This design was run with a modified .lib file in place of the original IHP SG13G2 PDK's. Gate delays, capacitances and power were changed (see the excerpt below), so these are not the results of the original IHP SG13G2. The PDK's .lef, .gds and wire RC files are unchanged.

[config.mk]
export PLATFORM = ihp-sg13g2
export DESIGN_NAME = led_pio_ctrl
export DESIGN_NICKNAME = d
export VERILOG_FILES = /design/src/rtl/led_pio_ctrl.sv
export SDC_FILE = /design/constraint.sdc
export NUM_CORES = 1
export LEC_CHECK = 0
export ABC_AREA = 0
export BUFFER_PORTS_ARGS = -buffer_cell sg13g2_buf_2
export CAP_MARGIN = 0
export CORE_ASPECT_RATIO = 0.9
export CORE_MARGIN = 18
export CORE_UTILIZATION = 35
export DETAILED_ROUTE_END_ITERATION = 16
export LIB_FILES = /design/modified/sg13g2_stdcell_typ_1p20V_25C.lib
export RECOVER_POWER = 25
export SYNTH_ARGS = -nofsm -noshare
export SYNTH_HDL_FRONTEND = slang
export SYNTH_SLANG_ARGS = --single-unit
[constraint.sdc]
create_clock -name clk_clk -period 2 [get_ports clk_clk]
set_input_delay 0.1 -clock clk_clk [delete_from_list [all_inputs] [get_ports clk_clk]]
set_output_delay 0.1 -clock clk_clk [all_outputs]
set_load 0.03 [all_outputs]
[src/rtl/led_pio_ctrl.sv]
// LED PIO controller: CPU-written pattern with hardware blink, rotate (chaser) and global PWM brightness.
// Latency: a register write shows on leds_export one cycle after it lands; readdata is valid one cycle after read.
// Backpressure: none; the slave never stalls and every access completes in a single cycle.
module led_pio_ctrl #(
  parameter int WIDTH    = 8,
  parameter int PWM_BITS = 8,
  parameter int PRESCALE = 50000
) (
  input  logic             clk_clk,
  input  logic             reset_reset_n,
  input  logic [2:0]       address,
  input  logic             read,
  input  logic             write,
  input  logic [31:0]      writedata,
  output logic [31:0]      readdata,
  output logic [WIDTH-1:0] leds_export
);

  localparam int              PS_W    = $clog2(PRESCALE);
  localparam logic [PS_W-1:0] PS_LAST = PS_W'(PRESCALE - 1);

  localparam logic [2:0] A_DATA   = 3'd0;
  localparam logic [2:0] A_MODE   = 3'd1;
  localparam logic [2:0] A_PERIOD = 3'd2;
  localparam logic [2:0] A_DUTY   = 3'd3;
  localparam logic [2:0] A_STATUS = 3'd4;

  localparam logic [1:0] MODE_BLINK = 2'd1;
  localparam logic [1:0] MODE_ROTL  = 2'd2;
  localparam logic [1:0] MODE_ROTR  = 2'd3;

  logic [WIDTH-1:0]    data_q, data_d;
  logic [1:0]          mode_q, mode_d;
  logic [15:0]         period_q, period_d;
  logic [PWM_BITS-1:0] duty_q, duty_d;
  logic                phase_q, phase_d;
  logic [PS_W-1:0]     pre_q, pre_d;
  logic [15:0]         step_q, step_d;
  logic [PWM_BITS-1:0] pwm_q, pwm_d;
  logic [WIDTH-1:0]    leds_q, leds_d;
  logic [31:0]         rdata_q, rdata_d;

  logic        tick;
  logic        step_evt;
  logic        pwm_on;
  logic        lit;
  logic [15:0] step_last;
  logic [31:0] rd_mux;
  logic        unused_wdata;

  // Upper writedata bits beyond the widest register are intentionally ignored.
  assign unused_wdata = ^writedata;

  // A PERIOD of zero behaves as one tick per step.
  assign tick      = (pre_q == PS_LAST);
  assign step_last = (period_q == 16'd0) ? 16'd0 : period_q - 16'd1;
  assign step_evt  = tick && (step_q == step_last);
  assign pwm_on    = (pwm_q < duty_q) || (&duty_q);
  assign lit       = pwm_on && ((mode_q != MODE_BLINK) || phase_q);

  // Next-state: counters and animation first, then bus writes override (a write beats a coincident step).
  always_comb begin
    data_d   = data_q;
    mode_d   = mode_q;
    period_d = period_q;
    duty_d   = duty_q;
    phase_d  = phase_q;
    pre_d    = tick ? '0 : pre_q + 1'b1;
    step_d   = step_q;
    pwm_d    = pwm_q + 1'b1;
    if (tick) begin
      step_d = step_evt ? 16'd0 : step_q + 16'd1;
    end
    if (step_evt) begin
      case (mode_q)
        MODE_BLINK: phase_d = ~phase_q;
        MODE_ROTL:  data_d  = (data_q << 1) | (data_q >> (WIDTH - 1));
        MODE_ROTR:  data_d  = (data_q >> 1) | (data_q << (WIDTH - 1));
        default:    ;
      endcase
    end
    if (write) begin
      case (address)
        A_DATA: begin
          data_d  = writedata[WIDTH-1:0];
          pre_d   = '0;
          step_d  = 16'd0;
          phase_d = 1'b1;
        end
        A_MODE: begin
          mode_d  = writedata[1:0];
          data_d  = data_q;
          pre_d   = '0;
          step_d  = 16'd0;
          phase_d = 1'b1;
        end
        A_PERIOD: period_d = writedata[15:0];
        A_DUTY:   duty_d   = writedata[PWM_BITS-1:0];
        default:  ;
      endcase
    end
  end

  // Read mux samples pre-write state so a same-cycle read+write returns the old value.
  always_comb begin
    rd_mux = 32'd0;
    case (address)
      A_DATA:   rd_mux[WIDTH-1:0]    = data_q;
      A_MODE:   rd_mux[1:0]          = mode_q;
      A_PERIOD: rd_mux[15:0]         = period_q;
      A_DUTY:   rd_mux[PWM_BITS-1:0] = duty_q;
      A_STATUS: rd_mux               = {step_q, 15'd0, phase_q};
      default:  rd_mux               = 32'd0;
    endcase
    rdata_d = read ? rd_mux : rdata_q;
    leds_d  = data_q & {WIDTH{lit}};
  end

  // State registers; reset clears everything immediately regardless of activity.
  always_ff @(posedge clk_clk or negedge reset_reset_n) begin
    if (!reset_reset_n) begin
      data_q   <= '0;
      mode_q   <= 2'd0;
      period_q <= 16'd1;
      duty_q   <= '1;
      phase_q  <= 1'b1;
      pre_q    <= '0;
      step_q   <= 16'd0;
      pwm_q    <= '0;
      leds_q   <= '0;
      rdata_q  <= 32'd0;
    end else begin
      data_q   <= data_d;
      mode_q   <= mode_d;
      period_q <= period_d;
      duty_q   <= duty_d;
      phase_q  <= phase_d;
      pre_q    <= pre_d;
      step_q   <= step_d;
      pwm_q    <= pwm_d;
      leds_q   <= leds_d;
      rdata_q  <= rdata_d;
    end
  end

  assign leds_export = leds_q;
  assign readdata    = rdata_q;

endmodule

[ihp-sg13g2_excerpts/config.mk]
# Excerpt of ihp-sg13g2/config.mk
# The design's config.mk overrides what is set with ?=.
export DONT_USE_CELLS += \
sg13g2_lgcp_1 \
sg13g2_sighold \
sg13g2_slgcp_1 \
sg13g2_dfrbp_2
export IO_PLACER_V ?= Metal2
export IO_PLACER_H ?= Metal3
export CORE_MARGIN ?= 17.5
export PLACE_DENSITY ?= 0.65
export MIN_ROUTING_LAYER    ?= Metal2
export MAX_ROUTING_LAYER    ?= Metal5
[ihp-sg13g2_excerpts/tech.lef]
# Excerpt of ihp-sg13g2/lef/sg13g2_tech.lef
LAYER Metal2
  TYPE ROUTING ;
  DIRECTION VERTICAL ;
  PITCH 0.48 ;
  WIDTH 0.20 ;
END Metal2
LAYER Metal3
  TYPE ROUTING ;
  DIRECTION HORIZONTAL ;
  PITCH 0.42 ;
  WIDTH 0.20 ;
END Metal3
LAYER Metal4
  TYPE ROUTING ;
  DIRECTION VERTICAL ;
  PITCH 0.48 ;
  WIDTH 0.20 ;
END Metal4
LAYER Metal5
  TYPE ROUTING ;
  DIRECTION HORIZONTAL ;
  PITCH 0.42 ;
  WIDTH 0.20 ;
END Metal5
# Excerpt of ihp-sg13g2/lef/sg13g2_stdcell.lef
SITE CoreSite
  CLASS CORE ;
  SIZE 0.48 BY 3.78 ;
END CoreSite
[ihp-sg13g2_excerpts/setRC.tcl]
# Excerpt of ihp-sg13g2/setRC.tcl
# Resistance in kohm and capacitance in pF, per um of wire. Final timing uses extracted values instead.
set_layer_rc -layer Metal2 -resistance 2.53519E-03 -capacitance 1.69121E-04
set_layer_rc -layer Metal3 -resistance 1.54329E-03 -capacitance 1.82832E-04
set_layer_rc -layer Metal4 -resistance 6.31424E-04 -capacitance 1.66454E-04
set_layer_rc -layer Metal5 -resistance 6.84051E-04 -capacitance 8.57431E-05
set_wire_rc -signal -resistance 2.07259E-03 -capacitance 1.73072E-04
set_wire_rc -clock -resistance 2.48603E-03 -capacitance 1.44812E-04
[ihp-sg13g2_excerpts/modified/cells.lib]
/* modified .lib: these are not the original PDK's values */
/* Excerpt of the modified library that the flow read. It holds, for a selection of cell families,
   the type with the most instances after synthesis. It also covers part of the worst setup path
   after synthesis. Delay tables are given for some arcs of that path, cut to the rows and columns
   near its slews and loads. Where several tables fit an arc's edges, the slowest sets its delay;
   tables that set no delay on this path are left out. Further tables are examples, with their first
   few index points only. Everything else is left out. */
/* /design/modified/sg13g2_stdcell_typ_1p20V_25C.lib (modified) */
library (sg13g2_stdcell_typ_1p20V_25C) {
  delay_model : table_lookup;
  capacitive_load_unit (1,pf);
  leakage_power_unit : "1pW";
  time_unit : "1ns";
  voltage_unit : "1V";
  nom_voltage : 1.2;
  power_lut_template (POWER_7x7ds1) {
    variable_1 : input_transition_time;
    variable_2 : total_output_net_capacitance;
  }
  lu_table_template (TIMING_DELAY_7x7ds1) {
    variable_1 : input_net_transition;
    variable_2 : total_output_net_capacitance;
  }
  power_lut_template (passive_POWER_7x1ds1) {
    variable_1 : input_transition_time;
  }
  cell (sg13g2_a22oi_1) {
    area : 10.8486;
    cell_leakage_power : 109.703;
    pin (Y) {
      direction : "output";
      function : "!((A1*A2)+(B1*B2))";
      timing () {
        related_pin : "A1";
        timing_sense : negative_unate;
        timing_type : combinational;
        cell_rise (TIMING_DELAY_7x7ds1) {
          index_1 ("0.0186, 0.0966");
          index_2 ("0.001, 0.0234, 0.039");
          values ( \
            "0.0508308, 0.174417, 0.259197", \
            "0.0771063, 0.205725, 0.290855" \
          );
        }
      }
    }
    pin (A1) {
      direction : "input";
      capacitance : 0.00316568;
    }
    pin (A2) {
      direction : "input";
      capacitance : 0.0031576;
    }
    pin (B1) {
      direction : "input";
      capacitance : 0.00309863;
    }
    pin (B2) {
      direction : "input";
      capacitance : 0.0030757;
    }
  }
  cell (sg13g2_and2_1) {
    area : 9.072;
    cell_leakage_power : 74.3094;
    pin (X) {
      direction : "output";
      function : "(A*B)";
      timing () {
        related_pin : "A";
        timing_sense : positive_unate;
        timing_type : combinational;
        cell_rise (TIMING_DELAY_7x7ds1) {
          index_1 ("0.0186, 0.0966");
          index_2 ("0.001, 0.0234");
          values ( \
            "0.0570158, 0.116171", \
            "0.084699, 0.144691" \
          );
        }
      }
    }
    pin (A) {
      direction : "input";
      capacitance : 0.00177979;
    }
    pin (B) {
      direction : "input";
      capacitance : 0.00177528;
    }
  }
  cell (sg13g2_buf_1) {
    area : 7.2576;
    cell_leakage_power : 109.214;
    pin (X) {
      direction : "output";
      function : "A";
    }
    pin (A) {
      direction : "input";
      capacitance : 0.00242183;
    }
  }
  cell (sg13g2_buf_4) {
    area : 14.5152;
    pin (X) {
      direction : "output";
      function : "A";
      timing () {
        related_pin : "A";
        timing_sense : positive_unate;
        timing_type : combinational;
        cell_fall (TIMING_DELAY_7x7ds1) {
          index_1 ("0.0186, 0.0966, 0.174");
          index_2 ("0.001, 0.0936");
          values ( \
            "0.063069, 0.127912", \
            "0.100844, 0.166706", \
            "0.12577, 0.193739" \
          );
        }
      }
    }
    pin (A) {
      direction : "input";
      capacitance : 0.0039613;
    }
  }
  cell (sg13g2_dfrbpq_1) {
    area : 48.9888;
    cell_leakage_power : 484.99;
    pin (Q) {
      direction : "output";
      function : "IQ";
      timing () {
        related_pin : "CLK";
        timing_sense : non_unate;
        timing_type : rising_edge;
        cell_fall (TIMING_DELAY_7x7ds1) {
          index_1 ("0.0186, 0.0966, 0.174");
          index_2 ("0.001, 0.0234");
          values ( \
            "0.154285, 0.209118", \
            "0.191894, 0.246853", \
            "0.217177, 0.272107" \
          );
        }
      }
    }
    pin (CLK) {
      direction : "input";
      capacitance : 0.00213265;
      internal_power () {
        rise_power (passive_POWER_7x1ds1) {
          index_1 ("0.0186, 0.0966");
          values ( \
            "0.00961072, 0.00927463" \
          );
        }
      }
    }
    pin (D) {
      direction : "input";
      capacitance : 0.00109311;
    }
    pin (RESET_B) {
      direction : "input";
      capacitance : 0.00391673;
    }
    ff (IQ,IQN) {
      clear : "RESET_B'";
      clocked_on : "CLK";
      next_state : "D";
    }
  }
  cell (sg13g2_inv_1) {
    area : 5.4432;
    cell_leakage_power : 43.4722;
    pin (Y) {
      direction : "output";
      function : "!(A)";
      timing () {
        related_pin : "A";
        timing_sense : negative_unate;
        timing_type : combinational;
        cell_rise (TIMING_DELAY_7x7ds1) {
          index_1 ("0.0186, 0.0966");
          index_2 ("0.001, 0.0234");
          values ( \
            "0.0259115, 0.10697", \
            "0.0501901, 0.160498" \
          );
        }
      }
    }
    pin (A) {
      direction : "input";
      capacitance : 0.00229396;
    }
  }
  cell (sg13g2_mux2_1) {
    area : 18.144;
    cell_leakage_power : 167.511;
    pin (X) {
      direction : "output";
      function : "(!S*A0)+(S*A1)";
      timing () {
        related_pin : "S";
        timing_sense : negative_unate;
        timing_type : combinational;
        when : "(A0 * !A1)";
        cell_fall (TIMING_DELAY_7x7ds1) {
          index_1 ("0.0966, 0.174");
          index_2 ("0.001, 0.0234");
          values ( \
            "0.22359, 0.309396", \
            "0.251246, 0.336899" \
          );
        }
      }
      internal_power () {
        related_pin : "S";
        rise_power (POWER_7x7ds1) {
          index_1 ("0.0186, 0.0966, 0.174");
          index_2 ("0.001, 0.0234");
          values ( \
            "0.00671681, 0.00699845", \
            "0.00664922, 0.00691658", \
            "0.00662613, 0.0068411" \
          );
        }
      }
    }
    pin (A0) {
      direction : "input";
      capacitance : 0.00247469;
    }
    pin (A1) {
      direction : "input";
      capacitance : 0.0025673;
    }
    pin (S) {
      direction : "input";
      capacitance : 0.00449478;
    }
  }
  cell (sg13g2_nand2_1) {
    area : 7.2576;
    cell_leakage_power : 42.2477;
    pin (Y) {
      direction : "output";
      function : "!(A*B)";
    }
    pin (A) {
      direction : "input";
      capacitance : 0.00242418;
    }
    pin (B) {
      direction : "input";
      capacitance : 0.00250162;
    }
  }
  cell (sg13g2_nand4_1) {
    area : 10.8864;
    pin (Y) {
      direction : "output";
      function : "!(A*B*C*D)";
      timing () {
        related_pin : "A";
        timing_sense : negative_unate;
        timing_type : combinational;
        cell_fall (TIMING_DELAY_7x7ds1) {
          index_1 ("0.0186, 0.0966");
          index_2 ("0.001, 0.0234");
          values ( \
            "0.0462852, 0.19133", \
            "0.0674599, 0.218296" \
          );
        }
      }
    }
    pin (A) {
      direction : "input";
      capacitance : 0.00241167;
    }
    pin (B) {
      direction : "input";
      capacitance : 0.00252869;
    }
    pin (C) {
      direction : "input";
      capacitance : 0.00254442;
    }
    pin (D) {
      direction : "input";
      capacitance : 0.00251945;
    }
  }
  cell (sg13g2_nor2_1) {
    area : 7.2576;
    cell_leakage_power : 69.6557;
    pin (Y) {
      direction : "output";
      function : "!(A+B)";
      internal_power () {
        related_pin : "B";
        rise_power (POWER_7x7ds1) {
          index_1 ("0.0186, 0.0966");
          index_2 ("0.001, 0.0234");
          values ( \
            "0.00236173, 0.00280347", \
            "0.00227354, 0.00253567" \
          );
        }
      }
    }
    pin (A) {
      direction : "input";
      capacitance : 0.00252376;
    }
    pin (B) {
      direction : "input";
      capacitance : 0.00242282;
    }
  }
  cell (sg13g2_nor3_2) {
    area : 16.3296;
    pin (Y) {
      direction : "output";
      function : "!(A+B+C)";
      timing () {
        related_pin : "C";
        timing_sense : negative_unate;
        timing_type : combinational;
        cell_rise (TIMING_DELAY_7x7ds1) {
          index_1 ("0.0186, 0.0966, 0.174");
          index_2 ("0.001, 0.0468");
          values ( \
            "0.0620392, 0.339725", \
            "0.0931667, 0.379004", \
            "0.11228, 0.42002" \
          );
        }
      }
    }
    pin (A) {
      direction : "input";
      capacitance : 0.00478054;
    }
    pin (B) {
      direction : "input";
      capacitance : 0.00477399;
    }
    pin (C) {
      direction : "input";
      capacitance : 0.00462464;
    }
  }
  cell (sg13g2_o21ai_1) {
    area : 9.072;
    cell_leakage_power : 59.5208;
    pin (Y) {
      direction : "output";
      function : "!((A1+A2)*B1)";
      timing () {
        related_pin : "A1";
        timing_sense : negative_unate;
        timing_type : combinational;
        cell_rise (TIMING_DELAY_7x7ds1) {
          index_1 ("0.0186, 0.0966, 0.174");
          index_2 ("0.001, 0.0234");
          values ( \
            "0.0481259, 0.161011", \
            "0.0686508, 0.184343", \
            "0.0819965, 0.204311" \
          );
        }
      }
    }
    pin (A1) {
      direction : "input";
      capacitance : 0.00252866;
    }
    pin (A2) {
      direction : "input";
      capacitance : 0.00250545;
    }
    pin (B1) {
      direction : "input";
      capacitance : 0.00240722;
    }
  }
  cell (sg13g2_or3_1) {
    area : 12.7008;
    pin (X) {
      direction : "output";
      function : "(A+B+C)";
      timing () {
        related_pin : "C";
        timing_sense : positive_unate;
        timing_type : combinational;
        cell_fall (TIMING_DELAY_7x7ds1) {
          index_1 ("0.0186, 0.0966");
          index_2 ("0.001, 0.0234");
          values ( \
            "0.146432, 0.243568", \
            "0.183696, 0.281679" \
          );
        }
      }
    }
    pin (A) {
      direction : "input";
      capacitance : 0.00189379;
    }
    pin (B) {
      direction : "input";
      capacitance : 0.00184517;
    }
    pin (C) {
      direction : "input";
      capacitance : 0.00175425;
    }
  }
  cell (sg13g2_or4_1) {
    area : 14.5152;
    cell_leakage_power : 60.8134;
    pin (X) {
      direction : "output";
      function : "(A+B+C+D)";
    }
    pin (A) {
      direction : "input";
      capacitance : 0.00188913;
    }
    pin (B) {
      direction : "input";
      capacitance : 0.00182292;
    }
    pin (C) {
      direction : "input";
      capacitance : 0.001799;
    }
    pin (D) {
      direction : "input";
      capacitance : 0.00173907;
    }
  }
  cell (sg13g2_xnor2_1) {
    area : 14.5152;
    cell_leakage_power : 192.819;
    pin (Y) {
      direction : "output";
      function : "!(A^B)";
      timing () {
        related_pin : "A";
        timing_sense : non_unate;
        timing_type : combinational;
        cell_rise (TIMING_DELAY_7x7ds1) {
          index_1 ("0.0186, 0.0966");
          index_2 ("0.001, 0.0234");
          values ( \
            "0.055484, 0.190143", \
            "0.0835766, 0.222955" \
          );
        }
      }
    }
    pin (A) {
      direction : "input";
      capacitance : 0.00562179;
    }
    pin (B) {
      direction : "input";
      capacitance : 0.00508831;
    }
  }
}
The following results are with the modified .lib, not the original.
After elaboration in Yosys (flattened, before gate mapping)
Cells that the tools add are included. Widths: inputs -> output; s select.

Add/sub/neg operators: 4. $lt $le $gt $ge: 1. Equal/unequal tests: 11. Muxes and demuxes: 20. Bitwise logic cells: 4. Reductions and logical operators: 11.

Operators with widths (number): $mux 16 (9); $add 16x1->16 const B (2); $pmux 8 s2 (2); $mux 8 (3); $pmux 6 s3 (1); $eq 16x16->1 (1); $eq 16x16->1 const B (1); $logic_not 16->1 (1); $sub 16x1->16 const B (1); $pmux 2 s5 (1); $add 8x1->8 const B (1); $and 8x8->8 (1); $lt 8x8->1 (1); $or 7x8->8 (1); $or 8x1->8 (1); $reduce_and 8->1 (1); $eq 3x2->1 const B (2); $reduce_and 2->1 (3); $eq 2x2->1 const B (2); $mux 1 (4); $eq 3x1->1 const B (1); $eq 3x3->1 const B (1); $logic_not 3->1 (1); $eq 2x1->1 const B (1); other kinds (6) (8).

Register bits: 115. Bits of input ports: 39.

Longest topological paths before layout
Depth after elaboration: 8. Depth in mapped cells: 12.

Worst setup path before layout
OpenSTA, ideal clock, no wires.

Path kind: reg-to-reg. Start point: register period_q[12]. End point: register phase_q. Library setup time: 0.125 ns. Data arrival time: 1.817 ns. Data required time: 1.875 ns. Setup slack: 0.058 ns. Cell stages (with the launch flop): 11. Period minus slack after synthesis: 1.942 ns. Path through: dfrbpq_1 -> buf_8 -> or4_1 -> buf_4 -> nor3_2 -> or4_1 -> nand4_1 -> or4_1 -> or3_1 -> nor4_2 -> mux2_1.

Longest elaborated chain between the ends: 7. Elaborated cells on any way between the ends: 8. Classes of those cells: add/sub (1); eq/ne (1); mux (4); reduce/logical (2).

RTL lines: from (decl) (RTL line 34) `logic [15:0] period_q, period_d;`; from (signal assigned) (RTL line 135) `period_q <= period_d;`; $sub 16x1->16 or $logic_not 16->1 (tied branches) (RTL line 56) `assign step_last = (period_q == 16'd0) ? 16'd0 : period_q - 16'd1;`; $mux 16 * (RTL line 56); $eq 16x16->1 * (RTL line 57) `assign step_evt = tick && (step_q == step_last);`; $logic_and 1x1->1 * (RTL line 57); $mux 1 * (RTL line 74) `if (step_evt) begin`; $mux 1 (RTL line 83) `case (address)`; $mux 1 * (RTL line 82) `if (write) begin`; to (signal assigned) (RTL line 137) `phase_q <= phase_d;`; to (decl) (RTL line 36) `logic phase_q, phase_d;`.

Mark *: on every way between the ends. The rest lies on a longest branch, timed or not. A chain may end at the register's enable or synchronous reset.

Final worst setup path
Start point: register period_q[14]. End point: register data_q[3].

Longest elaborated chain between the ends: 7. Elaborated cells on any way between the ends: 8. Classes of those cells: add/sub (1); eq/ne (1); mux (4); reduce/logical (2).

RTL lines: $sub 16x1->16 or $logic_not 16->1 (tied branches) (RTL line 56); $mux 16 * (RTL line 56); $eq 16x16->1 * (RTL line 57); $logic_and 1x1->1 * (RTL line 57); $mux 8 * (RTL line 74); $pmux 8 s2 (RTL line 83); $mux 8 * (RTL line 82); to (signal assigned) (RTL line 133) `data_q <= data_d;`; to (decl) (RTL line 32) `logic [WIDTH-1:0] data_q, data_d;`.

Marks and branches as above.

Use of the excerpt's cells after synthesis
Instances and area: dfrbpq_1 (number 115, total area 5633.7 µm²); nor2_1 (number 70, total area 508.0 µm²); o21ai_1 (number 49, total area 444.5 µm²); nand2_1 (number 47, total area 341.1 µm²); inv_1 (number 44, total area 239.5 µm²); buf_1 (number 42, total area 304.8 µm²); a22oi_1 (number 28, total area 303.8 µm²); xnor2_1 (number 27, total area 391.9 µm²); mux2_1 (number 25, total area 453.6 µm²); nand4_1 (number 12, total area 130.6 µm²); and2_1 (number 11, total area 99.8 µm²); or4_1 (number 10, total area 145.2 µm²); or3_1 (number 6, total area 76.2 µm²); nor3_2 (number 4, total area 65.3 µm²); buf_4 (number 3, total area 43.5 µm²); types not in the excerpt (18) (number 170, total area 1961.4 µm²); all cells (number 663, total area 11143.0 µm²).

Slew, load and delay along the worst setup path after synthesis
OpenSTA, ideal clock, no wires.

Path kind: reg-to-reg. Clock arrival at the launching flip-flop: 0.0000 ns.

Arcs: dfrbpq_1 (pins CLK to Q, transitions rise to fall, input transition 0.0000 ns, load capacitance 0.0090 pF, cell delay 0.1649 ns); buf_8 (pins A to X, transitions fall to fall, input transition 0.0375 ns, load capacitance 0.0182 pF, cell delay 0.0789 ns); or4_1 (pins C to X, transitions fall to fall, input transition 0.0233 ns, load capacitance 0.0038 pF, cell delay 0.2322 ns); buf_4 (pins A to X, transitions fall to fall, input transition 0.0580 ns, load capacitance 0.0142 pF, cell delay 0.0915 ns); nor3_2 (pins C to Y, transitions fall to rise, input transition 0.0275 ns, load capacitance 0.0158 pF, cell delay 0.1557 ns); or4_1 (pins C to X, transitions rise to rise, input transition 0.1818 ns, load capacitance 0.0024 pF, cell delay 0.1759 ns); nand4_1 (pins A to Y, transitions rise to fall, input transition 0.0360 ns, load capacitance 0.0066 pF, cell delay 0.0876 ns); or4_1 (pins C to X, transitions fall to fall, input transition 0.0900 ns, load capacitance 0.0017 pF, cell delay 0.2501 ns); or3_1 (pins C to X, transitions fall to fall, input transition 0.0495 ns, load capacitance 0.0047 pF, cell delay 0.1772 ns); nor4_2 (pins C to Y, transitions fall to rise, input transition 0.0514 ns, load capacitance 0.0045 pF, cell delay 0.1645 ns); mux2_1 (pins S to X, transitions rise to fall, input transition 0.1386 ns, load capacitance 0.0011 pF, cell delay 0.2390 ns).

Data arrival time: 1.8174 ns. Data required time: 1.8749 ns. Setup slack: 0.0576 ns.

The following results are with the modified .lib, not the original.
==> impl_metrics.tcl <==
set metrics [dict create \
    synth_warnings 1 \
    grt_overflow_total 0 \
    critPathBufInv 4 \
    ys_types 33 \
    vias 5066 \
    grt_max_degree 17 \
    rsz0062_at_grt "yes" \
    dp_hpwl_um 17000 \
    hp-class "in2reg" \
    gr-usage-all-layers_pct 6.71 \
    hold_violations 0 \
    drc 0 \
    whs_ns 0.0490 \
    powerDensity_nw_per_um2 536 \
    n_fill_cell 1878 \
    routed-wl-metal4_um 499 \
    syn_to_final_growth_pct 24.1 \
    ant_nets 0 \
    drv_fanout 1 \
    crit_chain "buf_8 -> nor4_2 -> buf_2 -> a21oi_2 -> mux2_1 -> xor2_1 -> nor4_2 -> nand3b_1 -> buf_1 -> nor3_2 -> buf_8 -> a221oi_1" \
    peakVddDrop_mv 5.96 \
    synth_area_um2 11100 \
    syn_nets 702 \
    wl_per_cell_um 27.4 \
    routed_via_density 6.08 \
    fp.dieH_um 205 \
    cpPeakStageDelay_ns 0.25 \
    rows 44 \
    clockBufferDepth 3 \
    fin_area_um2 13800 \
    clk_latency_ns 0.39 \
    fin_ws_ns 0.0766 \
    ys_ff_latch 115 \
    grt_pass1_wl_um 35500 \
    wl_metal3_um 11200 \
    cts_root_buffer "buf_8" \
    violations "max-fanout violations" \
    cts_tree "done" \
    grt_antenna_before_repair 0 \
    maxSlewViolCount 0 \
    final_core_util_pct 44.3 \
    cap_viol_max_count 0 \
    clk_pin_slew_ns 0.02 \
    drt_pre_antenna_iters 4 \
    port_buffers 62 \
    period_needed_ns 1.92 \
    cts_inserted_buffers 49 \
    crit_fanout 8 \
    worst_pin_slew_ns 0.509 \
    wl_metal2_um 11100 \
    yosysSeqAreaShare_pct 50.6 \
    initialDrtViolationCount 244 \
    slew_headroom_pct 79.7 \
    highest_layer "Metal4" \
    synth_area_leaders "dfrbpq_1 51%, nor2_1 4.6%, mux2_1 4.1%" \
    status "complete, but fails checks" \
    grt_pass1_vias 5334 \
    nWellTaps 0 \
    cts-htree-levels 5 \
    yosys.area.top_type "dfrbpq_1" \
    core_area_um2 31200 \
    finalNetCount 861 \
    final_common_cell "dfrbpq_1" \
    cp-end-kind "register" \
    final_cell_mix "114 x dfrbpq_1, 84 x buf_1, 69 x nor2_1" \
    layout-drive-gt1-share_pct 14.9 \
    min_period_over_period_pct 96.2 \
    max_freq_mhz 520 \
    critical_path.top_delay_family "simple AND/OR/NAND/NOR gates" \
    fp.dieArea_um2 46000 \
    post_layout_nonfiller_instances 833 \
    wirelength_um 22800 \
    avgSynthCellArea_um2 16.8 \
    crit_path_top_delay_cell "nor4_2" \
    antenna_cells 0 \
    gp_congestion 0.486 \
    placed_cell_area_um2 11800 \
    start_util_pct 35.7 \
    synth_top_area_share_pct 50.6 \
    clock_sinks 115 \
    cp-start-kind "register" \
    dp_cells 746 \
    crit_type "reg2reg" \
    cp_data_arrival_time_ns 2.17 \
    syn_inst 663 \
    leakage_uw 0.642 \
    skew_ns 0.0148 \
    ios 79 \
    worstPathRequired_ns 2.25 \
    pre_cts_ws_ns 0.0823 \
    setup_violations 0 \
    die_w_um 224 \
]
worst register-to-register path, stage delays in order, from the launching register on:
cell,delay (ns)
dfrbpq_2,0.19
buf_8,0.08
nor4_2,0.22
buf_2,0.15
a21oi_2,0.06
mux2_1,0.16
xor2_1,0.13
nor4_2,0.25
nand3b_1,0.12
buf_1,0.10
nor3_2,0.13
buf_8,0.13
a221oi_1,0.07
logic make-up after synthesis:
kind of cell           after synthesis  share of synthesized area [%]
AND/OR/NAND/NOR                    265                           22.0
multiplexers                        27                           4.75
AO/OA/AOI/OAI                      110                           10.2
flip-flops                         115                           50.6
buffers and inverters               99                           6.35
XOR/XNOR                            47                           6.12
worst paths after layout:
check / start / to / cells past startpoint / slack, ns
setup reg to reg: period_q[14] / data_q[3] / 12 / 0.08
hold reg to reg: duty_q[1] / duty_q[1] / 2 / 0.26
max in group asynchronous: reset_reset_n / readdata[19] / 5 / 0.89
hold / removal: address[0] / mode_q[0] / 3 / 0.05
min in group asynchronous: reset_reset_n / readdata[28] / 2 / 0.46
setup / recovery: period_q[14] / data_q[3] / 12 / 0.08
cell type report:
class | instances | area (um2) | share of cell area (%)
sequential | 115 | 5640 | 40.7
clock buffer | 49 | 1500 | 10.9
timing repair buffer | 163 | 1530 | 11.0
multi-input combinational | 449 | 4860 | 35.1
inverter | 44 | 240 | 1.73
clock inverter | 13 | 70.8 | 0.512
cell usage after synthesis:
cell type  number
nor4_2          3
nand2b_1       27
a22oi_1        28
a21o_1          4
nor3_1         10
nor2b_2         1
nor2b_1         8
nand4_1        12
buf_1          42
nor3_2          4
buf_4           3
buf_2           8
a221oi_1       13
dfrbpq_1      115
nor4_1          8
buf_8           2
xor2_1         20
nand2_1        47
or3_1           6
and4_1          7
inv_1          44
nor2_1         70
nand3b_1        7
mux2_1         25
xnor2_1        27
or2_1          10
mux4_1          2
nand3_1        19
or4_1          10
o21ai_1        49
a21oi_1        16
and3_1          5
and2_1         11
state kept, by name (all words and copies together), names as in the netlist:
name,count
pwm_q,8
duty_q,8
readdata,32
mode_q,2
pre_q,16
phase_q,1
leds_export,8
data_q,8
period_q,16
step_q,16
power by group:
part	internal, uW	total [uW]	switching [uW]
Sequential	3000	3150	148
Combinational	398	864	465
Clock	2500	3390	892
what timing repair did:
item	CTS	global route
hold endpoints to repair	40	0
endpoints found under the setup margin	0	25
resized for setup	0	15
setup buffers	0	5
hold buffers	20	0
through the flow:
stage                     TNS [ns]  power (uW)
after global placement           0        3960
after floorplan                  0        3680
after CTS                        0        7420
after detailed placement         0        3970
final                            0        7410
after global routing        -0.512        7710
per-layer routing:
layer	vias to the layer above	global-route usage, %
Metal4	0	0.0289
Metal5	-	0
Metal3	84	12.0
Metal2	2294	15.1
Metal1	2688	-
Note: power is estimated with default switching activity, not from simulation.
